## src/rtl/ledz_pkg.sv

```systemverilog
`default_nettype none
// +----------------------------------------------------------------------+
// | ledz_pkg: shared constants and SPI transmit state encoding.          |
// | Rev 1.0                                                              |
// +----------------------------------------------------------------------+
package ledz_pkg;

  localparam int RGB565_W     = 16;
  localparam int PANEL_WORDS  = 2048;
  localparam int BANK_SEL_BIT = 10;
  localparam int BIT_CNT_W    = 4;

  typedef enum logic [2:0] {
    ST_IDLE  = 3'd0,
    ST_LEAD  = 3'd1,
    ST_FETCH = 3'd2,
    ST_SHIFT = 3'd3,
    ST_TAIL  = 3'd4,
    ST_GAP   = 3'd5
  } spi_tx_state_t;

  function automatic int max2(input int a, input int b);
    return (a > b) ? a : b;
  endfunction

endpackage
`default_nettype wire

```

## src/rtl/spi_sclk_gen.sv

```systemverilog
`default_nettype none
// +----------------------------------------------------------------------+
// | spi_sclk_gen: sclk divider with rise/fall strobes, runs only when    |
// | enabled. Rev 1.0                                                     |
// +----------------------------------------------------------------------+
module spi_sclk_gen #(
  parameter int CLK_DIV = 4
) (
  input  logic clk,
  input  logic rst_n,
  input  logic i_en,
  output logic o_sclk,
  output logic o_rise,
  output logic o_fall
);

  localparam int DIV_W = $clog2(CLK_DIV);
  localparam logic [DIV_W-1:0] c_DIV_LAST = DIV_W'(CLK_DIV - 1);

  logic [DIV_W-1:0] r_div;
  logic             r_sclk;
  logic             w_tc;

  // Strobes flag the cycle whose closing edge toggles sclk.
  assign w_tc   = i_en && (r_div == c_DIV_LAST);
  assign o_rise = w_tc && !r_sclk;
  assign o_fall = w_tc && r_sclk;
  assign o_sclk = r_sclk;

  always_ff @(posedge clk) begin
    if (!rst_n || !i_en) begin
      r_div  <= '0;
      r_sclk <= 1'b0;
    end else if (w_tc) begin
      r_div  <= '0;
      r_sclk <= ~r_sclk;
    end else begin
      r_div  <= r_div + 1'b1;
    end
  end

endmodule
`default_nettype wire

```

## src/rtl/spi_frame_master.sv

```systemverilog
`default_nettype none
// +----------------------------------------------------------------------+
// | spi_frame_master: streams one frame of RGB565 words to the panel     |
// | SPI slave inside a single cs window. Rev 1.0                         |
// +----------------------------------------------------------------------+
module spi_frame_master
  import ledz_pkg::*;
#(
  parameter int CLK_DIV     = 4,
  parameter int FRAME_WORDS = PANEL_WORDS,
  parameter int CS_GAP      = 8
) (
  input  logic                clk,
  input  logic                rst_n,
  input  logic                start,
  input  logic [RGB565_W-1:0] word_data,
  input  logic                word_valid,
  output logic                word_ready,
  output logic                spi_cs,
  output logic                spi_sclk,
  output logic                spi_mosi,
  output logic                busy,
  output logic                frame_done
);

  localparam int CNT_W  = $clog2(FRAME_WORDS + 1);
  localparam int WAIT_W = $clog2(max2(CLK_DIV, CS_GAP) + 1);
  localparam logic [CNT_W-1:0]  c_FRAME_WORDS = CNT_W'(FRAME_WORDS);
  localparam logic [WAIT_W-1:0] c_EDGE_LAST   = WAIT_W'(CLK_DIV - 1);
  localparam logic [WAIT_W-1:0] c_GAP_DONE    = WAIT_W'(CS_GAP - 1);
  localparam logic [WAIT_W-1:0] c_GAP_LAST    = WAIT_W'(CS_GAP);

  spi_tx_state_t           r_state;
  spi_tx_state_t           w_state_nxt;
  logic [CNT_W-1:0]        r_words;
  logic [CNT_W-1:0]        w_words_inc;
  logic [BIT_CNT_W-1:0]    r_bit;
  logic                    r_last_bit;
  logic [RGB565_W-1:0]     r_shift;
  logic [WAIT_W-1:0]       r_wait;
  logic                    r_cs;
  logic                    r_mosi;
  logic                    r_busy;
  logic                    r_done;
  logic                    w_accept;
  logic                    w_rise;
  logic                    w_fall;
  logic                    w_word_end;
  logic                    w_sclk_en;
  logic                    w_cs_nxt;
  logic                    w_done_nxt;
  logic                    w_wait_clr;

  assign word_ready  = (r_state == ST_FETCH);
  assign w_accept    = word_ready && word_valid;
  assign w_word_end  = w_fall && r_last_bit;
  assign w_words_inc = r_words + 1'b1;
  assign w_sclk_en   = (r_state == ST_SHIFT);

  spi_sclk_gen #(
    .CLK_DIV (CLK_DIV)
  ) u_sclk_gen (
    .clk    (clk),
    .rst_n  (rst_n),
    .i_en   (w_sclk_en),
    .o_sclk (spi_sclk),
    .o_rise (w_rise),
    .o_fall (w_fall)
  );

  always_comb begin
    w_state_nxt = r_state;
    w_done_nxt  = 1'b0;
    case (r_state)
      ST_IDLE:  if (start) w_state_nxt = ST_LEAD;
      ST_LEAD:  if (r_wait == c_EDGE_LAST) w_state_nxt = ST_FETCH;
      ST_FETCH: if (w_accept) w_state_nxt = ST_SHIFT;
      ST_SHIFT: begin
        if (w_word_end)
          w_state_nxt = (w_words_inc == c_FRAME_WORDS) ? ST_TAIL : ST_FETCH;
      end
      ST_TAIL:  if (r_wait == c_EDGE_LAST) w_state_nxt = ST_GAP;
      ST_GAP: begin
        // frame_done occupies the final GAP cycle so a coincident start still lands in GAP.
        if (r_wait == c_GAP_DONE) w_done_nxt = 1'b1;
        if (r_wait == c_GAP_LAST) w_state_nxt = ST_IDLE;
      end
      default:  w_state_nxt = ST_IDLE;
    endcase
    w_cs_nxt   = (w_state_nxt == ST_LEAD)  || (w_state_nxt == ST_FETCH) ||
                 (w_state_nxt == ST_SHIFT) || (w_state_nxt == ST_TAIL);
    w_wait_clr = (w_state_nxt != r_state) || (r_state == ST_IDLE) ||
                 (r_state == ST_FETCH) || (r_state == ST_SHIFT);
  end

  always_ff @(posedge clk) begin
    if (!rst_n) begin
      r_state    <= ST_IDLE;
      r_wait     <= '0;
      r_words    <= '0;
      r_bit      <= '0;
      r_last_bit <= 1'b0;
      r_shift    <= '0;
      r_cs       <= 1'b0;
      r_mosi     <= 1'b0;
      r_busy     <= 1'b0;
      r_done     <= 1'b0;
    end else begin
      r_state <= w_state_nxt;
      r_cs    <= w_cs_nxt;
      r_busy  <= (w_state_nxt != ST_IDLE);
      r_done  <= w_done_nxt;
      r_wait  <= w_wait_clr ? '0 : r_wait + 1'b1;

      if ((r_state == ST_IDLE) && start)
        r_words <= '0;
      else if (w_word_end)
        r_words <= w_words_inc;

      // Shifter refills with zeros, so mosi returns low after the 16th fall.
      if (w_accept) begin
        r_shift    <= {word_data[RGB565_W-2:0], 1'b0};
        r_mosi     <= word_data[RGB565_W-1];
        r_bit      <= '0;
        r_last_bit <= 1'b0;
      end else if (w_rise) begin
        if (r_bit == 4'd15) r_last_bit <= 1'b1;
        else                r_bit      <= r_bit + 1'b1;
      end else if (w_fall) begin
        r_mosi  <= r_shift[RGB565_W-1];
        r_shift <= {r_shift[RGB565_W-2:0], 1'b0};
      end
    end
  end

  assign spi_cs     = r_cs;
  assign spi_mosi   = r_mosi;
  assign busy       = r_busy;
  assign frame_done = r_done;

endmodule
`default_nettype wire
```

## config.mk

```make
export PLATFORM = asap7
export DESIGN_NAME = spi_frame_master
export DESIGN_NICKNAME = d
export VERILOG_FILES = /design/src/rtl/ledz_pkg.sv /design/src/rtl/spi_sclk_gen.sv /design/src/rtl/spi_frame_master.sv
export SDC_FILE = /design/constraint.sdc
export NUM_CORES = 1
export LEC_CHECK = 0
export CAP_MARGIN = 20
export CORE_UTILIZATION = 62
export CORNER = WC
export CTS_BUF_LIST = BUFx4_ASAP7_75t_R BUFx8_ASAP7_75t_R BUFx16f_ASAP7_75t_R
export CTS_CLUSTER_DIAMETER = 50
export DETAILED_ROUTE_END_ITERATION = 10
export DONT_BUFFER_PORTS = 1
export PLACE_DENSITY = 0.84
export SETUP_SLACK_MARGIN = 50.0
export SLEW_MARGIN = 40
export SYNTH_ARGS = -nofsm -noshare
export SYNTH_HDL_FRONTEND = slang
export SYNTH_SLANG_ARGS = --single-unit
export TNS_END_PERCENT = 1
```

## constraint.sdc

```tcl
# times in ps, capacitances in fF
create_clock -name clk -period 1130 [get_ports clk]
set_clock_uncertainty 20 [all_clocks]
set_input_delay 226 -clock clk [delete_from_list [all_inputs] [get_ports clk]]
set_output_delay 226 -clock clk [all_outputs]
set_load 3 [all_outputs]
```

After elaboration in Yosys (flattened, before gate mapping)
Index checks and enable logic that the tools add are counted.
{ "word_totals": {"ff_bits": 46, "latchBits": 0, "ram_bits": 0, "romBits": 0, "inputBits": 20, "output_inout_bits": 6, "word_cells": 78, "n_memories": 0} }
{ "op_classes": {"addsub": 4, "multipliers": 0, "div": 0, "magnitude_cmp": 0, "n_eq_ne": 17, "n_shift": 0, "n_mux": 15, "bitwise_logic": 3, "reduce_logical": 27} }
{ "ops": {"columns": ["cell", "n"], "rows": [
  ["16-bit 2-to-1 mux", 3],
  ["3-bit 2-to-1 mux", 7],
  ["3-bit one-hot mux with 6 select lines", 1],
  ["12-bit by 1-bit adder with 12-bit output, second input constant", 1],
  ["12-bit == test, second input constant", 1],
  ["3-bit by 2-bit == test with 1-bit output, second input constant", 4],
  ["3-bit == test, second input constant", 3],
  ["4-bit by 1-bit adder with 4-bit output, second input constant", 2],
  ["4-bit == test, second input constant", 2],
  ["2-bit AND reduction", 4],
  ["2-bit OR reduction", 4],
  ["1-bit logical OR", 7],
  ["3-bit by 1-bit == test with 1-bit output, second input constant", 2],
  ["1-bit logical AND", 6],
  ["4-bit by 2-bit == test with 1-bit output, second input constant", 1],
  ["4-bit by 3-bit == test with 1-bit output, second input constant", 1],
  ["1-bit 2-to-1 mux", 4],
  ["1-bit zero test", 3],
  ["3-bit zero test", 1],
  ["3-bit inequality test", 1],
  ["1-bit NOT", 3],
  ["3-bit nonzero test", 1],
  ["2-bit by 1-bit adder with 2-bit output, second input constant", 1],
  ["2-bit == test, second input constant", 1],
  ["other kinds (2)", 2]
]} }

Depth between registers and ports, before layout
Gate-level depths: netlist of the first run.
{ "logic_depth": {"word_depth": 11, "depth_mapped": 7} }

Cells and area by module
From an unflattened synthesis of the first run, not the netlist that was laid out.
{ "unflattened": {"hier_cells": 268, "hier_area_um2": 33.796} }
{ "modules_own_cells": {"columns": ["mod", "n_inst", "cells_each", "area_per_inst_um2", "seq_area_each_um2"], "rows": [
  ["spi_frame_master", 1, 255, 31.916, 12.539],
  ["spi_sclk_gen", 1, 13, 1.881, 0.875]
]} }

Least setup slack after synthesis of the first run
OpenSTA, ideal clock, no wires.
{ "synth_path": {"path_type": "reg2out", "start": "register r_state[0]", "end": "output port word_ready", "t_arrival_ps": 253.7, "required_time_ps": 884.0, "setup_slack_ps": 630.3, "path_stages_with_launch": 5, "cell_sequence": "DFFHQNx1 -> BUFx2 -> NAND2x1 -> NOR2x1 -> BUFx2"} }
{ "synth_between": {"elab_chain_cells": 1} }
{ "synth_rtl": {"columns": ["item", "line_no", "source"], "rows": [
  ["start: declaration", "spi_frame_master.sv:33", "spi_tx_state_t r_state;"],
  ["start signal: assignment", "spi_frame_master.sv:109", "r_state <= w_state_nxt;"],
  ["3-bit by 2-bit == test with 1-bit output", "spi_frame_master.sv:54", "assign word_ready = (r_state == ST_FETCH);"],
  ["end: declaration", "spi_frame_master.sv:18", "output logic word_ready,"]
]} }
Every way passes these cells.

Worst setup path after layout of the first run
Same ends and word-level chain as after synthesis.

==> flow_summary.yaml, run 1 <==
die:
  floorplan.rows: 27
  standard_cell_core_area_um2: 53.54
  initial_utilization_pct: 63.13
  floorplan.die.height_um: 9.383
  die_w_um: 9.383
  floorplan.io_pins: 26
  die-area_um2: 88.04
clocking:
  hold_fix_buffers_cts: 0
  cts_max_level: 2
  numClockSinks: 46
  cts_setup_buffers: 0
  clkSlewWorstSetupHoldPaths_ps: 37
  cts-buffers-inserted: 5
  worstSkewPairLatency_ps: 82
  cts_tree: "done"
  cts_max_path_buffers: 2
  cts_root_buf: "BUFx4_ASAP7_75t_R"
  postCtsResizedCells: 0
finish:
  layout-area-overhead-vs-synth_pct: 4.402
  layout-drive-gt1-share_pct: 35.50
  mostFrequentLayoutCells: "46 x DFFHQNx1_ASAP7_75t_R, 30 x INVx1_ASAP7_75t_R, 28 x NAND2x1_ASAP7_75t_R, 28 x AND3x1_ASAP7_75t_R, 22 x OA21x2_ASAP7_75t_R"
  diodes: 0
  final_core_utilization_pct: 65.90
  finish.instance_area_um2: 35.28
  num-nets-final: 281
  mostFrequentLayoutCell: "DFFHQNx1_ASAP7_75t_R"
worst_hold_path:
  timing.hold.worst.class: "flop to flop"
sta:
  min_period_ps: 602.1
  post_route_clock_period_utilization_pct: 53.29
  max_freq_mhz: 1661
  final.setup.tns_ps: 0
  postLayoutSetupSlackWorst_ps: 527.9
  setup_repair_after_global_routing_missed_its_margin: "false"
  relative_slew_margins_pct: 49.60
  hold_viol: 0
  tightestPinTransition_ps: 161.3
  drv_slew: 0
  report.final.setup_viol: 0
setup_path:
  worst_setup_path_start_kind: "flop"
  critical_path.max_stage_delay_ps: 120
  cpMaxStageDelayCell: "DFFHQNx1_ASAP7_75t_R"
  crit_required_ps: 884
  cp_top_family: "flip-flops"
  worst_ep_arrival_time_ps: 356
  cells_traversed_along_the_worst_timing_path: "NAND2x1 > NOR2x1 > BUFx3"
  worstPathBufferInverterCount: 1
  timing.critical_path.to_type: "output port"
  path_class: "flop to output port"
  critical_path.max_fanout: 9
routing:
  drt_iter0_markers: 41
  route.vias.total: 2151
  route.final.wire_length_um: 487
  wl_cell_um: 1.541
  drt-vias-per-instance: 6.807
  post-route-drc-count: 0
  dr.pass1.iters: 3
  antenna_violating_nets_post_route: 0
pwr:
  power.ir.vdd_worst_mv: 0.5454
  power_per_cell_area_nw_per_um2: 1743
  p_leak_uw: 0.4797
placed_design:
  placement.io_buffers: 0
  place_hpwl_um: 346.3
  post_place_cell_area_um2: 34.20
  post-place-ws_ps: 622.1
  gp_routability_congestion: 0.5339
global_routing:
  grt_pass1_wl_um: 850
  grt_start_max_net_pins: 32
  globalRouteTotalUtil_pct: 7.396
  grt_overflow: 0
  grt_pass1_vias: 2018
synth:
  synthesis.area_per_instance_um2: 0.1280
  postSynthCellCount: 264
  synth_seq_cells: 46
  synthDistinctLibCells: 28
  seq_area_frac_synth_pct: 39.69
  count_of_warnings_emitted_by_yosys: 1
  syn-cell-area_um2: 33.80
  postSynthNetCount: 284
flow_run:
  drv.max_cap_violation_count: 0
outcome:
  status: "completed"
logic make-up after synthesis:
family,Yosys count,share of synthesized area (%)
compound gates,48,16.05
xor+xnor,10,4.745
buf+inv,45,8.067
flops,46,39.69
simple gates,115,31.45
synthesized netlist by cell type:
master	number	share of area (%)
AND2x2_ASAP7_75t_R	15	3.9
AND3x1_ASAP7_75t_R	28	7.2
AND3x2_ASAP7_75t_R	1	0.30
AND4x1_ASAP7_75t_R	3	0.91
AND5x1_ASAP7_75t_R	2	0.69
AO21x1_ASAP7_75t_R	3	0.78
AOI21x1_ASAP7_75t_R	1	0.35
BUFx2_ASAP7_75t_R	11	2.4
BUFx6f_ASAP7_75t_R	3	1.3
BUFx8_ASAP7_75t_R	1	0.52
DFFHQNx1_ASAP7_75t_R	46	40
INVx1_ASAP7_75t_R	30	3.9
NAND2x1_ASAP7_75t_R	28	7.2
NOR2x1_ASAP7_75t_R	7	1.8
OA211x2_ASAP7_75t_R	18	6.2
OA21x2_ASAP7_75t_R	22	6.6
OA31x2_ASAP7_75t_R	2	1.3
OAI21x1_ASAP7_75t_R	1	0.35
OAI22x1_ASAP7_75t_R	1	0.43
OR2x2_ASAP7_75t_R	4	1.0
OR2x4_ASAP7_75t_R	3	1.0
OR3x1_ASAP7_75t_R	10	2.6
OR4x1_ASAP7_75t_R	6	1.8
OR4x2_ASAP7_75t_R	2	0.69
OR5x1_ASAP7_75t_R	3	1.0
OR5x2_ASAP7_75t_R	3	1.2
XNOR2x2_ASAP7_75t_R	2	0.95
XOR2x2_ASAP7_75t_R	8	3.8
registers in the layout (all words and copies together), names as in the netlist:
register	flops
r_shift	15
r_words	12
r_bit	4
r_wait	4
r_state	3
u_sclk_gen.r_div	2
busy	1
frame_done	1
r_last_bit	1
spi_cs	1
spi_mosi	1
u_sclk_gen.o_sclk	1
final cells by class:
| class | count | area, µm² |
|---|---|---|
| clock inverters | 1 | 0.07290 |
| inverters | 30 | 1.312 |
| repair buffers | 5 | 0.5395 |
| clock buffers | 7 | 0.7144 |
| well taps | 54 | 1.575 |
| flip-flops and latches | 46 | 13.41 |
| multi-input cells | 173 | 17.66 |
| fillers | 291 | 18.25 |
routing by layer:
metal	up-vias	routed length, µm	global-route usage, %
M5	0	20	2.992
M4	23	38	2.533
M1	894	-	-
M2	1151	193	16.23
M6	0	0	0
M3	83	235	14.34
M7	-	0	0
report_power, final:
group	switching [µW]	internal, µW	total, µW
clock	11.7	9.02	20.7
sequential	0.311	38.0	38.4
combinational	1.07	0.927	2.35
worst reg2reg max path, stage delays in order, from the launching register on:
cell and delay [ps]:
DFFHQNx1_ASAP7_75t_R 101, OR3x1_ASAP7_75t_R 60, OR5x2_ASAP7_75t_R 124, OR5x2_ASAP7_75t_R 100, XOR2x2_ASAP7_75t_R 54, AND2x2_ASAP7_75t_R 27
path summary, 6_finish.rpt:
| kind | cells after the start | from | slack, ps | to |
|---|---|---|---|---|
| max | 3 | r_state[0] | 528 | word_ready |
| min | 1 | r_bit[3] | 66 | r_bit[2] |
| max reg2reg | 5 | u_sclk_gen.r_div[0] | 627 | r_words[5] |
| min reg2reg | 1 | r_bit[3] | 66 | r_bit[2] |
per-stage QoR:
step	hold WS, ps	total power (µW)	instances
floorplan	60.04	42.92	264
global placement	63.87	42.35	304
detailed placement	65.66	42.38	306
CTS	65.54	61.65	314
global route	70.52	62.85	316
finish	65.51	61.51	316
No activity file was read; power rests on OpenSTA's default activity.
==> run 2: changes to the inputs <==
CORE_UTILIZATION = 56   (was 62)
PLACE_DENSITY = 0.81   (was 0.84)
clock period = 500 ps   (was 1130 ps; I/O delays follow)
==> run 2 against run 1 <==
Effect of this change: core utilization is 3.2 points lower; sequential cell count unchanged; die area grew 8.4%; combinational power grew to 2.8 times the previous value; cell count rose by 5.7%; worst hold slack lost 45 ps; register-to-register slack got worse by 570 ps; routed wire length up 11%.
==> flow_summary.yaml, run 2 (synthesis results as in run 1) <==
outcome:
  status: "completed"
global_routing:
  grt_pass1_wl_um: 889
  grt_overflow: 0
  globalRouteTotalUtil_pct: 7.026
  grt_pass1_vias: 2123
  grt_start_max_net_pins: 32
setup_path:
  path_class: "flop to flop"
  worstPathBufferInverterCount: 1
  cpMaxStageDelayCell: "OR5x2_ASAP7_75t_R"
  cells_traversed_along_the_worst_timing_path: "OR3x1 > OR5x2 > BUFx3 > OR3x1 > XOR2x2 > AND2x2"
  timing.critical_path.to_type: "flop"
  cp_top_family: "simple AND/OR/NAND/NOR gates"
  worst_setup_path_start_kind: "flop"
  critical_path.max_fanout: 7
  crit_required_ps: 544
  cpMostUsedCell: "OR3x1_ASAP7_75t_R"
  critical_path.max_stage_delay_ps: 96
  worst_ep_arrival_time_ps: 489
finish:
  diodes: 0
  layout-area-overhead-vs-synth_pct: 8.328
  largest_reg_flops: 15
  largest_register_by_flop_count: "r_shift"
  mostFrequentLayoutCell: "DFFHQNx1_ASAP7_75t_R"
  mostFrequentLayoutCells: "46 x DFFHQNx1_ASAP7_75t_R, 29 x INVx1_ASAP7_75t_R, 28 x NAND2x1_ASAP7_75t_R, 28 x AND3x1_ASAP7_75t_R, 22 x OA21x2_ASAP7_75t_R"
  final_core_utilization_pct: 62.71
  layout-drive-gt1-share_pct: 40.29
  num-nets-final: 297
  fin_cells: 334
  top_regs: "r_shift (15), r_words (12)"
clocking:
  clkSlewWorstSetupHoldPaths_ps: 39
  numClockSinks: 46
  cts_tree: "done"
  cts_max_path_buffers: 2
  cts-buffers-inserted: 5
  worstSkewPairLatency_ps: 82
  cts_root_buf: "BUFx4_ASAP7_75t_R"
  cts_max_level: 2
routing:
  post-route-drc-count: 0
  m2Wirelength_um: 216
  route.vias.total: 2243
  m3_routed_length_um: 270
  route.final.wire_length_um: 541
  wl_cell_um: 1.620
  drt-vias-per-instance: 6.716
  routed-wl-m4_um: 29
  dr.pass1.iters: 4
  drt_iter0_markers: 26
  antenna_violating_nets_post_route: 0
sta:
  max_freq_mhz: 2247
  drv_slew: 0
  post_route_clock_period_utilization_pct: 89.00
  hold_slack_ps: 20.28
  min_period_ps: 445.0
  report.final.setup_viol: 0
  setup_repair_after_global_routing_missed_its_margin: "true"
  tightestPinTransition_ps: 128.2
  final.setup.tns_ps: 0
  relative_slew_margins_pct: 59.95
  hold_viol: 0
placed_design:
  place_hpwl_um: 370.3
  numPlacedInstances: 318
  placement.io_buffers: 0
  gp_routability_congestion: 0.4973
pwr:
  power.sequential.fraction_pct: 61.3
  p_leak_uw: 0.5039
  cellInternalPower_uw: 109.1
  switching_share_pct: 22.18
  power_per_cell_area_nw_per_um2: 3847
  power.net_switching_uw: 31.24
  total_power_uw: 140.9
  power.share.clock_pct: 34.0
  power.ir.vdd_worst_mv: 1.174
  power_frac_comb_pct: 4.6
die:
  die_w_um: 9.768
  die-area_um2: 95.41
  standard_cell_core_area_um2: 58.38
  initial_utilization_pct: 57.89
  floorplan.io_pins: 26
  floorplan.die.height_um: 9.768
  floorplan.rows: 28
flow_run:
  drv.max_cap_violation_count: 0
worst_hold_path:
  timing.hold.worst.class: "primary input to flop"
[run 2: area by class of cell]
type | count | area (µm²)
clock buffers | 6 | 0.6853
flip-flops and latches | 46 | 13.41
clock inverters | 2 | 0.1458
well taps | 56 | 1.633
repair buffers | 21 | 1.677
inverters | 30 | 1.327
fillers | 286 | 21.77
multi-input cells | 173 | 17.73
[run 2: path summary, 6_finish.rpt]
check / from / endpoint / slack, ps / depth (start not counted)
max: u_sclk_gen.r_div[0] / r_words[9] / 55 / 6
min: rst_n / r_bit[1] / 20 / 2
max reg2reg: u_sclk_gen.r_div[0] / r_words[9] / 55 / 6
min reg2reg: r_bit[3] / r_bit[2] / 64 / 1
[run 2: stage by stage]
stage,instance area (µm²),setup slack [ps]
6_report,36.61,55.01
5_1_grt,36.61,43.58
4_1_cts,36.49,46.85
3_5_place_dp,34.99,28.93
3_3_place_gp,34.99,35.62
2_1_floorplan,33.81,44.90
[run 2: what timing repair did]
| item | 4_1_cts | 5_1_grt |
|---|---|---|
| setup buffers | 5 | 0 |
| resized for setup | 5 | 3 |
| setup endpoints to repair | 6 | 28 |
| hold buffers | 2 | 1 |
| hold endpoints to repair | 21 | 1 |
| gates cloned | 0 | 0 |
| pin swaps | 2 | 5 |
[run 2: power groups by stage]
stage	Combinational, µW	Sequential (µW)	Clock (µW)
2_1_floorplan	6.41	90.0	0
6_report	6.51	86.4	47.9
5_1_grt	6.81	86.4	50.9
3_3_place_gp	5.38	90.1	0
3_5_place_dp	5.40	90.0	0
4_1_cts	6.40	86.4	48.5
[run 2: metal layers]
layer  global-route usage [%]  vias to the layer above  share of wire, %
M2                      14.31                     1208                40
M1                          -                      926                 -
M6                          0                        0                 0
M5                      2.751                        0               4.6
M7                          0                        -                 0
M4                      1.927                       26               5.4
M3                      15.05                       83                50
